The PDK used here is IHP SG13G2 with a modified .lib file: the timing, capacitance and power values were changed, while the .lef, .gds and wire RC files are unchanged. All results below are for the modified .lib, and differ from what the original PDK gives.

### src/rtl/err_loc_collector.sv
// err_loc_collector: reassembles a serialized error-location stream into a
// parallel slot bank with an error count, then holds it behind a done/ack
// handshake. Malformed words (too many beats, sentinel after the first beat)
// are flagged through o_fmt_err.
// Optional build macro: ERR_LOC_DUP_CHK_EN flags a beat that repeats a filled slot.
module err_loc_collector #(
   parameter int unsigned LOC_W      = 10,
   parameter int unsigned MAX_ERR    = 6,
   parameter int unsigned MAX_ERR_M0 = 4
) (
   input  logic                     i_clk,
   input  logic                     i_rst,
   input  logic                     i_mode,
   input  logic                     i_valid,
   input  logic [LOC_W-1:0]         i_err_loc,
   input  logic                     i_ack,
   output logic [MAX_ERR*LOC_W-1:0] o_locs,
   output logic [2:0]               o_num_err,
   output logic                     o_done,
   output logic                     o_fmt_err,
   output logic                     o_drop
);

   typedef enum logic {S_IDLE, S_COLLECT} state_t;

   localparam logic [LOC_W-1:0] SENTINEL = '1;
   localparam logic [2:0]       LIMIT_M1 = 3'(MAX_ERR);
   localparam logic [2:0]       LIMIT_M0 = 3'(MAX_ERR_M0);

   state_t                     state_q, state_d;
   logic [MAX_ERR*LOC_W-1:0]   work_locs_q, work_locs_d;
   logic [2:0]                 work_cnt_q, work_cnt_d;
   logic [2:0]                 work_lim_q, work_lim_d;
   logic                       work_empty_q, work_empty_d;
   logic                       work_fmt_q, work_fmt_d;
   logic [MAX_ERR*LOC_W-1:0]   locs_q, locs_d;
   logic [2:0]                 num_q, num_d;
   logic                       done_q, done_d;
   logic                       fmt_q, fmt_d;
   logic                       drop_q, drop_d;

   // State, work bank and published result registers.
   always_ff @(posedge i_clk or posedge i_rst) begin
      if (i_rst) begin
         state_q      <= S_IDLE;
         work_locs_q  <= '1;
         work_cnt_q   <= '0;
         work_lim_q   <= LIMIT_M0;
         work_empty_q <= 1'b0;
         work_fmt_q   <= 1'b0;
         locs_q       <= '1;
         num_q        <= '0;
         done_q       <= 1'b0;
         fmt_q        <= 1'b0;
         drop_q       <= 1'b0;
      end else begin
         state_q      <= state_d;
         work_locs_q  <= work_locs_d;
         work_cnt_q   <= work_cnt_d;
         work_lim_q   <= work_lim_d;
         work_empty_q <= work_empty_d;
         work_fmt_q   <= work_fmt_d;
         locs_q       <= locs_d;
         num_q        <= num_d;
         done_q       <= done_d;
         fmt_q        <= fmt_d;
         drop_q       <= drop_d;
      end
   end

   // Next-state: collect beats into the work bank, publish on the first idle cycle.
   always_comb begin
      logic publish;
      publish      = 1'b0;
      state_d      = state_q;
      work_locs_d  = work_locs_q;
      work_cnt_d   = work_cnt_q;
      work_lim_d   = work_lim_q;
      work_empty_d = work_empty_q;
      work_fmt_d   = work_fmt_q;
      locs_d       = locs_q;
      num_d        = num_q;
      done_d       = done_q;
      fmt_d        = fmt_q;
      drop_d       = 1'b0;

      case (state_q)
         S_IDLE: begin
            if (i_valid) begin
               work_lim_d  = i_mode ? LIMIT_M1 : LIMIT_M0;
               work_locs_d = '1;
               work_fmt_d  = 1'b0;
               if (i_err_loc == SENTINEL) begin
                  work_cnt_d   = '0;
                  work_empty_d = 1'b1;
               end else begin
                  work_locs_d[0 +: LOC_W] = i_err_loc;
                  work_cnt_d   = 3'd1;
                  work_empty_d = 1'b0;
               end
               state_d = S_COLLECT;
            end
         end
         S_COLLECT: begin
            if (i_valid) begin
               if (work_empty_q || (i_err_loc == SENTINEL) || (work_cnt_q == work_lim_q)) begin
                  work_fmt_d = 1'b1;
               end else begin
                  for (int unsigned k = 0; k < MAX_ERR; k++) begin
                     if (3'(k) == work_cnt_q) work_locs_d[k*LOC_W +: LOC_W] = i_err_loc;
`ifdef ERR_LOC_DUP_CHK_EN
                     if ((3'(k) < work_cnt_q) && (work_locs_q[k*LOC_W +: LOC_W] == i_err_loc))
                        work_fmt_d = 1'b1;
`endif
                  end
                  work_cnt_d = work_cnt_q + 3'd1;
               end
            end else begin
               publish = 1'b1;
               state_d = S_IDLE;
            end
         end
         default: state_d = S_IDLE;
      endcase

      // Publishing wins over a same-cycle ack; an unacked result being replaced is a drop.
      if (publish) begin
         locs_d = work_locs_q;
         num_d  = work_cnt_q;
         fmt_d  = work_fmt_q;
         done_d = 1'b1;
         drop_d = done_q & ~i_ack;
      end else if (done_q && i_ack) begin
         done_d = 1'b0;
      end
   end

   assign o_locs    = locs_q;
   assign o_num_err = num_q;
   assign o_done    = done_q;
   assign o_fmt_err = fmt_q;
   assign o_drop    = drop_q;

endmodule

### config.mk
export PLATFORM = ihp-sg13g2
export DESIGN_NAME = err_loc_collector
export DESIGN_NICKNAME = d
export VERILOG_FILES = /design/src/rtl/err_loc_collector.sv
export SDC_FILE = /design/constraint.sdc
export NUM_CORES = 1
export LEC_CHECK = 0
export BUFFER_PORTS_ARGS = -buffer_cell sg13g2_buf_1
export CORE_ASPECT_RATIO = 0.6
export CORE_UTILIZATION = 35
export DETAILED_ROUTE_END_ITERATION = 7
export LIB_FILES = /design/modified/sg13g2_stdcell_typ_1p20V_25C.lib
export SLEW_MARGIN = 15
export SYNTH_ARGS = -nofsm -noshare
export SYNTH_HDL_FRONTEND = slang
export SYNTH_SLANG_ARGS = --single-unit
### constraint.sdc
create_clock -name i_clk -period 14.3 [get_ports i_clk]
set_clock_uncertainty 0.05 [all_clocks]
set_input_delay 0.715 -clock i_clk [delete_from_list [all_inputs] [get_ports i_clk]]
set_output_delay 0.715 -clock i_clk [all_outputs]
set_load 0.03 [all_outputs]
### ihp-sg13g2_excerpts/config.mk
# Some lines of ihp-sg13g2/config.mk
# A value set with ?= is a default, which the design's own settings replace.
export DONT_USE_CELLS += \
sg13g2_lgcp_1 \
sg13g2_sighold \
sg13g2_slgcp_1 \
sg13g2_dfrbp_2
export MIN_ROUTING_LAYER    ?= Metal2
export MAX_ROUTING_LAYER    ?= Metal5
### ihp-sg13g2_excerpts/tech.lef
# Some lines of ihp-sg13g2/lef/sg13g2_tech.lef
LAYER Metal1
  TYPE ROUTING ;
  DIRECTION HORIZONTAL ;
  PITCH 0.42 ;
  WIDTH 0.16 ;
END Metal1
LAYER Metal2
  TYPE ROUTING ;
  DIRECTION VERTICAL ;
  PITCH 0.48 ;
  WIDTH 0.20 ;
END Metal2
LAYER Metal3
  TYPE ROUTING ;
  DIRECTION HORIZONTAL ;
  PITCH 0.42 ;
  WIDTH 0.20 ;
END Metal3
LAYER Metal4
  TYPE ROUTING ;
  DIRECTION VERTICAL ;
  PITCH 0.48 ;
  WIDTH 0.20 ;
END Metal4
LAYER Metal5
  TYPE ROUTING ;
  DIRECTION HORIZONTAL ;
  PITCH 0.42 ;
  WIDTH 0.20 ;
END Metal5
# Some lines of ihp-sg13g2/lef/sg13g2_stdcell.lef
SITE CoreSite
  CLASS CORE ;
  SIZE 0.48 BY 3.78 ;
END CoreSite
### ihp-sg13g2_excerpts/setRC.tcl
# Some lines of ihp-sg13g2/setRC.tcl
# Resistance in kohm and capacitance in pF, per um of wire. Final timing uses extracted values instead.
set_layer_rc -layer Metal2 -resistance 2.53519E-03 -capacitance 1.69121E-04
set_layer_rc -layer Metal3 -resistance 1.54329E-03 -capacitance 1.82832E-04
set_layer_rc -layer Metal4 -resistance 6.31424E-04 -capacitance 1.66454E-04
set_layer_rc -layer Metal5 -resistance 6.84051E-04 -capacitance 8.57431E-05
set_wire_rc -signal -resistance 2.07259E-03 -capacitance 1.73072E-04
set_wire_rc -clock -resistance 2.48603E-03 -capacitance 1.44812E-04
### ihp-sg13g2_excerpts/modified/cells.lib
/* modified .lib (not the original values) */
/* Excerpt of the modified library that the flow read. Cells: for some kinds of gate, the type with
   the most instances after synthesis (run 1). It also covers part of the worst setup path after
   layout (run 1). Some of that path's arcs have their delay table, with only the index points near
   the path's slews and loads. Of an arc's conditions, only those that set its delay on the path are
   kept. Further tables are examples, with their first few index points only. Everything else is
   left out. */
/* /design/modified/sg13g2_stdcell_typ_1p20V_25C.lib (modified) */
library (sg13g2_stdcell_typ_1p20V_25C) {
  delay_model : table_lookup;
  capacitive_load_unit (1,pf);
  leakage_power_unit : "1pW";
  time_unit : "1ns";
  voltage_unit : "1V";
  input_threshold_pct_fall : 50;
  input_threshold_pct_rise : 50;
  nom_voltage : 1.2;
  output_threshold_pct_fall : 50;
  output_threshold_pct_rise : 50;
  slew_lower_threshold_pct_fall : 20;
  slew_lower_threshold_pct_rise : 20;
  slew_upper_threshold_pct_fall : 80;
  slew_upper_threshold_pct_rise : 80;
  power_lut_template (POWER_7x7ds1) {
    variable_1 : input_transition_time;
    variable_2 : total_output_net_capacitance;
  }
  lu_table_template (TIMING_DELAY_7x7ds1) {
    variable_1 : input_net_transition;
    variable_2 : total_output_net_capacitance;
  }
  power_lut_template (passive_POWER_7x1ds1) {
    variable_1 : input_transition_time;
  }
  cell (sg13g2_a21o_1) {
    area : 12.7008;
    cell_leakage_power : 113.973;
    pin (X) {
      direction : "output";
      function : "((A1*A2)+B1)";
      max_capacitance : 0.3;
      timing () {
        related_pin : "A1";
        timing_sense : positive_unate;
        timing_type : combinational;
        cell_rise (TIMING_DELAY_7x7ds1) {
          index_1 ("0.0186, 0.0966");
          index_2 ("0.001, 0.0234, 0.039");
          values ( \
            "0.140538, 0.26354, 0.340123", \
            "0.202959, 0.326179, 0.402725" \
          );
        }
      }
    }
    pin (A1) {
      direction : "input";
      capacitance : 0.0034785;
    }
    pin (A2) {
      direction : "input";
      capacitance : 0.0035934;
    }
    pin (B1) {
      direction : "input";
      capacitance : 0.00336849;
    }
  }
  cell (sg13g2_and2_1) {
    area : 9.072;
    cell_leakage_power : 93.5748;
    pin (X) {
      direction : "output";
      function : "(A*B)";
      max_capacitance : 0.3;
      timing () {
        related_pin : "A";
        timing_sense : positive_unate;
        timing_type : combinational;
        cell_rise (TIMING_DELAY_7x7ds1) {
          index_1 ("0.0186, 0.0966");
          index_2 ("0.001, 0.0234");
          values ( \
            "0.0974573, 0.198571", \
            "0.144776, 0.24732" \
          );
        }
      }
    }
    pin (A) {
      direction : "input";
      capacitance : 0.00279682;
    }
    pin (B) {
      direction : "input";
      capacitance : 0.00278973;
    }
  }
  cell (sg13g2_buf_1) {
    area : 7.2576;
    pin (X) {
      direction : "output";
      function : "A";
      max_capacitance : 0.3;
      timing () {
        related_pin : "A";
        timing_sense : positive_unate;
        timing_type : combinational;
        cell_rise (TIMING_DELAY_7x7ds1) {
          index_1 ("0.174, 0.3294");
          index_2 ("0.001, 0.0234, 0.039, 0.0648");
          values ( \
            "0.204462, 0.336435, 0.422256, 0.56397", \
            "0.261829, 0.399327, 0.484986, 0.62606" \
          );
        }
      }
    }
    pin (A) {
      direction : "input";
      capacitance : 0.00233129;
    }
  }
  cell (sg13g2_buf_2) {
    area : 9.072;
    cell_leakage_power : 87.1416;
    pin (X) {
      direction : "output";
      function : "A";
      max_capacitance : 0.6;
    }
    pin (A) {
      direction : "input";
      capacitance : 0.00269784;
    }
  }
  cell (sg13g2_dfrbpq_1) {
    area : 48.9888;
    cell_leakage_power : 285.889;
    pin (Q) {
      direction : "output";
      function : "IQ";
      max_capacitance : 0.3;
      timing () {
        related_pin : "CLK";
        timing_sense : non_unate;
        timing_type : rising_edge;
        cell_rise (TIMING_DELAY_7x7ds1) {
          index_1 ("0.0186, 0.0966, 0.174");
          index_2 ("0.039, 0.0648");
          values ( \
            "0.5165, 0.656647", \
            "0.591111, 0.73056", \
            "0.640908, 0.780335" \
          );
        }
      }
    }
    pin (CLK) {
      direction : "input";
      capacitance : 0.0034621;
      internal_power () {
        rise_power (passive_POWER_7x1ds1) {
          index_1 ("0.0186, 0.0966");
          values ( \
            "0.00994212, 0.00959445" \
          );
        }
      }
    }
    pin (D) {
      direction : "input";
      capacitance : 0.00177452;
    }
    pin (RESET_B) {
      direction : "input";
      capacitance : 0.00635832;
    }
    ff (IQ,IQN) {
      clear : "RESET_B'";
      clocked_on : "CLK";
      next_state : "D";
    }
  }
  cell (sg13g2_inv_1) {
    area : 5.4432;
    cell_leakage_power : 41.5821;
    pin (Y) {
      direction : "output";
      function : "!(A)";
      max_capacitance : 0.3;
      timing () {
        related_pin : "A";
        timing_sense : negative_unate;
        timing_type : combinational;
        cell_fall (TIMING_DELAY_7x7ds1) {
          index_1 ("0.0966, 0.174, 0.3294");
          index_2 ("0.001, 0.0234, 0.039");
          values ( \
            "0.0718284, 0.213309, 0.281422", \
            "0.0912363, 0.27493, 0.355071", \
            "0.115782, 0.36714, 0.470524" \
          );
        }
      }
    }
    pin (A) {
      direction : "input";
      capacitance : 0.00355564;
    }
  }
  cell (sg13g2_mux2_1) {
    area : 18.144;
    cell_leakage_power : 108.389;
    pin (X) {
      direction : "output";
      function : "(!S*A0)+(S*A1)";
      max_capacitance : 0.3;
      timing () {
        related_pin : "A0";
        timing_sense : positive_unate;
        timing_type : combinational;
        cell_rise (TIMING_DELAY_7x7ds1) {
          index_1 ("0.0186, 0.0966, 0.174");
          index_2 ("0.001, 0.0234");
          values ( \
            "0.0948702, 0.179673", \
            "0.137516, 0.222718", \
            "0.166536, 0.252811" \
          );
        }
      }
    }
    pin (A0) {
      direction : "input";
      capacitance : 0.00266933;
    }
    pin (A1) {
      direction : "input";
      capacitance : 0.00276923;
    }
    pin (S) {
      direction : "input";
      capacitance : 0.0048483;
    }
  }
  cell (sg13g2_nand2_1) {
    area : 7.2576;
    cell_leakage_power : 44.6851;
    pin (Y) {
      direction : "output";
      function : "!(A*B)";
      max_capacitance : 0.3;
      timing () {
        related_pin : "B";
        timing_sense : negative_unate;
        timing_type : combinational;
        cell_fall (TIMING_DELAY_7x7ds1) {
          index_1 ("0.174, 0.3294, 0.6408");
          index_2 ("0.001, 0.0234");
          values ( \
            "0.122052, 0.323992", \
            "0.15235, 0.408517", \
            "0.192596, 0.540037" \
          );
        }
      }
      internal_power () {
        related_pin : "B";
        rise_power (POWER_7x7ds1) {
          index_1 ("0.0186, 0.0966");
          index_2 ("0.001, 0.0234, 0.039");
          values ( \
            "0.00145779, 0.00156805, 0.00154961", \
            "0.00134379, 0.00146632, 0.0014702" \
          );
        }
      }
    }
    pin (A) {
      direction : "input";
      capacitance : 0.0026262;
    }
    pin (B) {
      direction : "input";
      capacitance : 0.00271009;
    }
  }
  cell (sg13g2_nor2_2) {
    area : 10.8864;
    pin (Y) {
      direction : "output";
      function : "!(A+B)";
      max_capacitance : 0.3;
      timing () {
        related_pin : "A";
        timing_sense : negative_unate;
        timing_type : combinational;
        cell_rise (TIMING_DELAY_7x7ds1) {
          index_1 ("0.174, 0.3294");
          index_2 ("0.0234, 0.039");
          values ( \
            "0.263597, 0.343703", \
            "0.325512, 0.417647" \
          );
        }
      }
    }
    pin (A) {
      direction : "input";
      capacitance : 0.00638365;
    }
    pin (B) {
      direction : "input";
      capacitance : 0.00616475;
    }
  }
  cell (sg13g2_nor3_1) {
    area : 9.072;
    cell_leakage_power : 56.0996;
    pin (Y) {
      direction : "output";
      function : "!(A+B+C)";
      max_capacitance : 0.3;
    }
    pin (A) {
      direction : "input";
      capacitance : 0.00331208;
    }
    pin (B) {
      direction : "input";
      capacitance : 0.00332449;
    }
    pin (C) {
      direction : "input";
      capacitance : 0.00318864;
    }
  }
  cell (sg13g2_o21ai_1) {
    area : 9.072;
    cell_leakage_power : 50.656;
    pin (Y) {
      direction : "output";
      function : "!((A1+A2)*B1)";
      max_capacitance : 0.3;
      timing () {
        related_pin : "B1";
        timing_sense : negative_unate;
        timing_type : combinational;
        when : "(!A1 * A2)";
        cell_rise (TIMING_DELAY_7x7ds1) {
          index_1 ("0.0186, 0.0966, 0.174");
          index_2 ("0.001, 0.0234");
          values ( \
            "0.0314536, 0.124636", \
            "0.0599904, 0.176707", \
            "0.0750148, 0.22014" \
          );
        }
      }
      internal_power () {
        related_pin : "B1";
        rise_power (POWER_7x7ds1) {
          index_1 ("0.0186, 0.0966, 0.174");
          index_2 ("0.001, 0.0234, 0.039");
          values ( \
            "0.0012083, 0.00157471, 0.00156927", \
            "0.00109887, 0.00140631, 0.00143412", \
            "0.00120466, 0.00130311, 0.00140039" \
          );
        }
      }
    }
    pin (A1) {
      direction : "input";
      capacitance : 0.00380985;
    }
    pin (A2) {
      direction : "input";
      capacitance : 0.00377488;
    }
    pin (B1) {
      direction : "input";
      capacitance : 0.00362688;
    }
  }
  cell (sg13g2_or4_1) {
    area : 14.5152;
    cell_leakage_power : 81.9119;
    pin (X) {
      direction : "output";
      function : "(A+B+C+D)";
      max_capacitance : 0.3;
      timing () {
        related_pin : "A";
        timing_sense : positive_unate;
        timing_type : combinational;
        cell_rise (TIMING_DELAY_7x7ds1) {
          index_1 ("0.0186, 0.0966, 0.174");
          index_2 ("0.001, 0.0234, 0.039");
          values ( \
            "0.104027, 0.211274, 0.279319", \
            "0.17037, 0.277382, 0.34545", \
            "0.216214, 0.325128, 0.392948" \
          );
        }
      }
    }
    pin (A) {
      direction : "input";
      capacitance : 0.00357123;
    }
    pin (B) {
      direction : "input";
      capacitance : 0.00344607;
    }
    pin (C) {
      direction : "input";
      capacitance : 0.00340086;
    }
    pin (D) {
      direction : "input";
      capacitance : 0.00328756;
    }
  }
  cell (sg13g2_xor2_1) {
    area : 14.5152;
    cell_leakage_power : 105.346;
    pin (X) {
      direction : "output";
      function : "(A^B)";
      max_capacitance : 0.3;
      timing () {
        related_pin : "A";
        timing_sense : non_unate;
        timing_type : combinational;
        cell_rise (TIMING_DELAY_7x7ds1) {
          index_1 ("0.0186, 0.0966, 0.174");
          index_2 ("0.001, 0.0234, 0.039");
          values ( \
            "0.0734077, 0.238334, 0.351291", \
            "0.109175, 0.279709, 0.393034", \
            "0.131062, 0.314538, 0.428811" \
          );
        }
      }
    }
    pin (A) {
      direction : "input";
      capacitance : 0.00517074;
    }
    pin (B) {
      direction : "input";
      capacitance : 0.00462205;
    }
  }
}
# results with the modified .lib
Cells and area after synthesis (run 1), for the excerpt's cell types
Instances and area: dfrbpq_1 (count 133, area of all instances 6515.5 sq um); o21ai_1 (count 129, area of all instances 1170.3 sq um); inv_1 (count 75, area of all instances 408.2 sq um); nand2_1 (count 72, area of all instances 522.5 sq um); and2_1 (count 30, area of all instances 272.2 sq um); nor3_1 (count 23, area of all instances 208.7 sq um); a21o_1 (count 21, area of all instances 266.7 sq um); buf_2 (count 17, area of all instances 154.2 sq um); mux2_1 (count 13, area of all instances 235.9 sq um); buf_1 (count 11, area of all instances 79.8 sq um); or4_1 (count 3, area of all instances 43.5 sq um); xor2_1 (count 1, area of all instances 14.5 sq um); nor2_2 (count 1, area of all instances 10.9 sq um); other types (16) (count 56, area of all instances 867.2 sq um); all cells (count 585, area of all instances 10770.2 sq um).

Slew, load and delay along the final worst setup path (run 1)
Loads are pin plus wire capacitance. Wire resistance can move a delay away from a plain table lookup.

Kind: register -> register. Clock arrival at the launching flip-flop: 0.8408 ns.

Arcs: dfrbpq_1 (arc CLK to Q, edge in and out rise to rise, input wire delay 0.0000 ns, slew at the input 0.0562 ns, fanout 8, output load 0.0402 pF, arc delay 0.5584 ns); inv_1 (arc A to Y, edge in and out rise to fall, input wire delay 0.0005 ns, slew at the input 0.3272 ns, fanout 5, output load 0.0308 pF, arc delay 0.4148 ns); nor2_2 (arc A to Y, edge in and out fall to rise, input wire delay 0.0002 ns, slew at the input 0.2971 ns, fanout 7, output load 0.0364 pF, arc delay 0.3867 ns); buf_1 (arc A to X, edge in and out rise to rise, input wire delay 0.0008 ns, slew at the input 0.3139 ns, fanout 6, output load 0.0223 pF, arc delay 0.3861 ns); buf_1 (arc A to X, edge in and out rise to rise, input wire delay 0.0003 ns, slew at the input 0.1993 ns, fanout 6, output load 0.0286 pF, arc delay 0.3748 ns); buf_1 (arc A to X, edge in and out rise to rise, input wire delay 0.0005 ns, slew at the input 0.2424 ns, fanout 6, output load 0.0200 pF, arc delay 0.3436 ns); buf_1 (arc A to X, edge in and out rise to rise, input wire delay 0.0002 ns, slew at the input 0.1804 ns, fanout 8, output load 0.0344 pF, arc delay 0.3995 ns); buf_1 (arc A to X, edge in and out rise to rise, input wire delay 0.0005 ns, slew at the input 0.2884 ns, fanout 8, output load 0.0390 pF, arc delay 0.4682 ns); nand2_1 (arc B to Y, edge in and out rise to fall, input wire delay 0.0011 ns, slew at the input 0.3253 ns, fanout 1, output load 0.0063 pF, arc delay 0.2123 ns); o21ai_1 (arc B1 to Y, edge in and out fall to rise, input wire delay 0.0001 ns, slew at the input 0.1361 ns, fanout 1, output load 0.0043 pF, arc delay 0.0869 ns).

Arrival time: 4.4762 ns. Data required time: 14.8063 ns. Slack: 10.3300 ns.

# results with the modified .lib
==> results.md, run 1 <==
- Max_cap viols: 0
- Reg2reg setup slack: 10.33 ns
- Static Leak: 639.4 nW
- Sequential cell area: 0.006516 mm²
- Placer congestion estimate: around 0.49
- Area of the mapped netlist: 0.01077 mm²
- H-tree levels: 5
- First drt pass iteration count: 4
- Hold path start: i_mode
- Worst-skew pair later-pin latency: 0.84 ns
- Worst EP required: 14.81 ns
- Fraction of final layout cells sized beyond drive strength 1: 7.432%
- Initial Util: 36.01%
- CTS Root Buffer Type: buf_8
- Vias: 4418
- Chip width: 261.5 µm
- Drt total wl: ~21 mm
- CP max FO: 8
- Clk sinks: about 130
- Cell area power density: 80.83 mW/mm²
- Synth cell types: 29
- Critical path class: reg2reg
- Crit path launch type: flip-flop
- Fmax: 251.9 MHz
- Fin nets: 752
- Syn Area/Cell: 18.41 µm²
- Worst setup endpoint: o_locs[42]$_DFFE_PP1P_
- Slew margin rel.: 72.11%
- Reg-to-Reg End: o_locs[42]$_DFFE_PP1P_
- Crit path capture type: flip-flop
- # fillers: 1818
- Gr usage total: 6.507%
- Synth area leaders: dfrbpq_1 (60%), o21ai_1 (11%), nand2_1 (4.9%)
- Post-route ant nets: 0
- Slew @ Worst Pin: between 0.6 and 0.7 ns
- Tightest Hold Check Type: in2reg
- Initial antenna violation count: 0
- Final Max Tran Viols: 0
- Final period util: 27.76%
- Commonest non-fill, non-tap cells in the layout: buf_1 (150), dfrbpq_1 (133), o21ai_1 (129)
- CP bufs+invs: 6
- # port buffers: 80
- Post-synthesis instance total: 585
- Antenna Cells: 0
- VDD IR max: 1.608 mV
- Max-fanout violation count: 1
- Multi-input combinational cell area: 0.003110 mm²
- Final hold viol count: 0
- Detailed Route Iter0 Violations: 200
- Clk buf depth: 3
- Cts hold-fix bufs: 0
- Flops & latches, synth: 133
- Crit-path slowest cell: dfrbpq_1
- Syn_nets: 600
- Routed vias/inst: 5.970
- Reg clk slew, reported paths: 0.06 ns
- CTS tree: done
- Warnings from Yosys: 1
- Finish-stage setup viols: 0
- Setup Buffers After CTS: 0
- FF-to-FF Start: state_q$_DFF_PP0_
- Global-route wire length before repair: 33.15 mm
- Outcome: complete, but fails checks
- Crit. Startpoint: state_q$_DFF_PP0_
- Largest net degree at the start of global routing: 17
- Most common cell on crit path: buf_1
- Inst Count DP: 686
- CP cell instances: inv_1, nor2_2, buf_1, buf_1, buf_1, buf_1, buf_1, nand2_1, o21ai_1
- Final std cells w/o fill: 740
- WL/cell: 28.65 µm
- # Taps: 0
- Num CTS Buffers: 49
- Failing checks: fanout limit
- Setup TNS: 0 ns
- Register area share after synthesis: 60.50%
- RSZ-0062 raised after global routing: false
- WP depth: 9
- Top_reg_cell synth: dfrbpq_1
- Drt drc: 0
- Post-DP HPWL: 15.64 mm
- Synth top area share: 60.50%
- Layout area overhead: 17.49%
- I/O pin cnt: 81
- Row cnt: 35
- Gr ovfl total: 0
- DIE HEIGHT: about 170 µm
- Max stage delay on crit path: 0.56 ns
- Post-cts sizing count: 0
- Vias in the first global route: 4860
- Synth area leader: dfrbpq_1
- Crit path max-delay family: buffers and inverters
- Post-route minimum period: a little under 4 ns
- CP arrival: 4.48 ns
- Reg2Reg Depth: 9
- Most common cell after layout, fill and taps aside: buf_1
- Die area: 0.04468 mm²
- Core Box Area: 0.02991 mm²
## per-stage QoR
stage / utilization [%] / total power, mW / instance area [µm²] / hold slack [ns] / worst slack, ns
after global routing: 42.31 / 1.062 / 12650 / 0.1080 / 9.915
after detailed placement: 37.19 / 0.6312 / 11120 / 0.4858 / 9.903
after global placement: 37.19 / 0.6306 / 11120 / 0.4761 / 10.02
after CTS: 42.31 / 1.028 / 12650 / 0.1174 / 10.33
final: 42.31 / 1.023 / 12650 / 0.1349 / 10.33
after floorplan: - / 0.6070 / 10770 / 0.4585 / 7.259
## cells by family after synthesis
kind of cell	after synthesis	share of synthesized area [%]
AND/OR/NAND/NOR	159	12.67
AO/OA/AOI/OAI	155	13.88
flip-flops	133	60.50
buffers and inverters	124	10.63
multiplexers	13	2.190
XOR/XNOR	1	0.1348
## state kept, by name (all words and copies together), names as in the netlist
register,count
o_locs,60
work_locs_q,60
o_num_err,3
work_cnt_q,3
o_done,1
o_drop,1
o_fmt_err,1
state_q,1
work_empty_q,1
work_fmt_q,1
work_lim_q,1
## routing by layer
metal	wire [µm]	track usage, %	up-vias
Metal1	-	-	2327
Metal2	9884	14.20	2029
Metal3	10990	12.02	62
Metal4	331	0	0
Metal5	0	0	-
## worst min path at each step
stage                                endpoint  depth (start not counted)
CTS                 work_lim_q[1]$_DFFE_PP0P_                          2
finish              work_lim_q[1]$_DFFE_PP0P_                          2
global route        work_lim_q[1]$_DFFE_PP0P_                          2
detailed placement     o_locs[27]$_DFFE_PP1P_                          2
floorplan               o_locs[0]$_DFFE_PP1P_                          2
global placement       o_locs[44]$_DFFE_PP1P_                          2
## synth_stat cells, types with 2 or more instances
cell type / instances
buf_4: 4
buf_8: 15
and2_1: 30
or4_1: 3
dfrbpq_1: 133
a21o_1: 21
o21ai_1: 129
mux2_1: 13
nor4_1: 4
nor2b_1: 2
nand3_1: 3
a21oi_1: 2
buf_2: 17
nor3_1: 23
nand3b_1: 2
nand2b_1: 5
a21oi_2: 2
nand4_1: 3
nor2_1: 7
buf_16: 2
buf_1: 11
or4_2: 2
inv_1: 75
nand2_1: 72
## where the power goes
part / internal, mW / switching (mW)
combinational: 0.0233 / 0.0738
sequential: 0.509 / 0.0159
clock: 0.250 / 0.149
total: 0.783 / 0.239
## cell type report
cell class	instances	area share (%)
clock buffers	49	11.89
inverters	75	3.226
multi-input cells	328	24.58
repair buffers	150	8.603
clock inverters	5	0.2151
flip-flops and latches	133	51.49
Power figures use the tool's default switching activity.
==> run 2, diff against run 1 <==
- clock period: 14.3 -> 3.9 ns (I/O delays scaled with it)
# results with the modified .lib
==> run 2 against run 1 <==
Compared with the run above: the run still ends with fanout limit unresolved; sequential cell count unchanged; via count fell by 1.1%; non-clock buffer count is 19 higher; cell count is 2.6% higher; hold slack lost 0.068 ns; utilization grew 0.68 points; sequential power grew to 3.7 times the previous value; design area increased by 1.6%; power rose to 3.7 times the previous value; sequential share of layout area down 0.81 points; first-iteration DRC count down 27%; die area unchanged.
==> results.md, run 2 (same netlist as run 1, synthesis figures left out) <==
- Outcome: complete, but fails checks
- Failing checks: fanout limit
- Max-fanout violation count: 1
- Detailed Route Iter0 Violations: approximately 150
- Fin util: a little over two fifths
- Fin nets: 771
- Cell internal pwr: 2.875 mW
- Metal2 WL: ~10 mm
- Fraction of final layout cells sized beyond drive strength 1: 8.037%
- CP max FO: 8
- Initial antenna violation count: 0
- Slew margin rel.: 76.51%
- Wire length on Metal4: 147 µm
- Crit path capture type: flip-flop
- Die area: 0.04468 mm²
- Net Switching: approximately 880 µW
- I/O pin cnt: 81
- Slew @ Worst Pin: 0.5890 ns
- Worst EP required: about 4.4 ns
- Final Max Tran Viols: 0
- Row cnt: 35
- Global-route wire length before repair: 32.90 mm
- Post-route minimum period: around 3.1 ns
- Clk sinks: between 100 and 150
- Initial Util: 36.01%
- Static Leak: 637.9 nW
- Finish-stage setup viols: 0
- Register share of total power: 51.1%
- CP arrival: 3.62 ns
- H-tree levels: 5
- Drt total wl: 21.22 mm
- # fillers: 1775
- Placer congestion estimate: 0.5033
- Reg clk slew, reported paths: 0.05 ns
- Antenna Cells: 0
- Gr ovfl total: 0
- CTS Root Buffer Type: buf_8
- Worst-skew pair later-pin latency: about 0.85 ns
- Critical path class: in2reg
- Net Sw Frac: 23.52%
- Num CTS Buffers: 49
- Final period util: 79.52%
- VDD IR max: 4.393 mV
- Fin area: 0.01286 mm²
- Tightest Hold Check Type: in2reg
- Routed wl Metal3: 10.68 mm
- First drt pass iteration count: 4
- Final hold viol count: 0
- DIE HEIGHT: 170.9 µm
- Setup Buffers After CTS: 0
- # Taps: 0
- Vias: 4369
- Cell area power density: 292.5 mW/mm²
- Core Box Area: 0.02991 mm²
- Layout area overhead: 19.37%
- Routed vias/inst: around 5.8
- RSZ-0062 raised after global routing: false
- Clk buf depth: 3
- # port buffers: 80
- Drt drc: 0
- Most common cell after layout, fill and taps aside: buf_1
- Max_cap viols: 0
- Post-cts sizing count: 0
- Fmax: between 300 and 400 MHz
- Dpl cell area: 0.01123 mm²
- Gr usage total: roughly 6.5%
- Commonest non-fill, non-tap cells in the layout: buf_1 (158), dfrbpq_1 (133), o21ai_1 (129)
- Post-route ant nets: 0
- Post-DP HPWL: 15.85 mm
- WL/cell: 27.96 µm
- Vias in the first global route: 4729
- Chip width: about 260 µm
- CTS tree: done
- Setup TNS: 0 ns
- Clock network power share: 39.2%
- Largest net degree at the start of global routing: 17
- Combinational power share: 9.7%
- Crit path launch type: input port
[run 2: metrics by stage]
stage               hold WS, ns  total power [mW]  cells  setup WS [ns]
floorplan                0.2078             2.210    585         0.2631
global placement         0.4463             2.316    699         0.8342
detailed placement       0.4433             2.317    699         0.7308
CTS                     0.03388             3.777    759         0.7828
global route            0.05931             3.900    759         0.5410
finish                  0.06650             3.760    759         0.7989
[run 2: final timing paths]
check	startpoint	to	slack [ns]	depth (start not counted)
max	i_err_loc[6]	work_locs_q[40]$_DFFE_PP1P_	0.80	9
min in group asynchronous	i_rst	work_locs_q[49]$_DFFE_PP1P_	0.20	3
max reg2reg	state_q$_DFF_PP0_	o_locs[45]$_DFFE_PP1P_	1.02	6
max in group asynchronous	i_rst	o_locs[32]$_DFFE_PP1P_	2.47	4
min	i_err_loc[1]	work_locs_q[41]$_DFFE_PP1P_	0.07	3
min reg2reg	work_locs_q[24]$_DFFE_PP1P_	o_locs[24]$_DFFE_PP1P_	0.50	2
[run 2: worst max-delay path: stages]
cell           delay, ns
dlygate4sd3_1       0.69
buf_1               0.44
nand4_1             0.43
nor4_2              0.47
buf_2               0.48
buf_2               0.36
buf_1               0.34
o21ai_1             0.14
o21ai_1             0.07
[run 2: layout make-up]
cell class / count / area [µm²] / area share (%)
inverters: 75 / 410.1 / 3.189
clock inverters: 5 / 27.22 / 0.2117
repair buffers: 169 / 1290 / 10.03
clock buffers: 49 / 1504 / 11.70
multi-input cells: 328 / 3110 / 24.19
flip-flops and latches: 133 / 6516 / 50.68
[run 2: what timing repair did]
action	in CTS	in global routing
endpoints found under the hold margin	16	0
endpoints found under the setup margin	0	0
hold buffers	6	0
[run 2: power by group through the flow]
stage | combinational [mW] | clock (mW) | sequential [mW]
after floorplan | 0.258 | 0 | 1.95
after global placement | 0.365 | 0 | 1.95
after detailed placement | 0.366 | 0 | 1.95
after CTS | 0.373 | 1.48 | 1.92
after global routing | 0.410 | 1.55 | 1.94
final | 0.365 | 1.47 | 1.92
[run 2: metal layers]
metal	share of wire (%)	GRT usage (%)
Metal5	0	0
Metal2	49	14.52
Metal3	50	11.74
Metal4	0.69	0
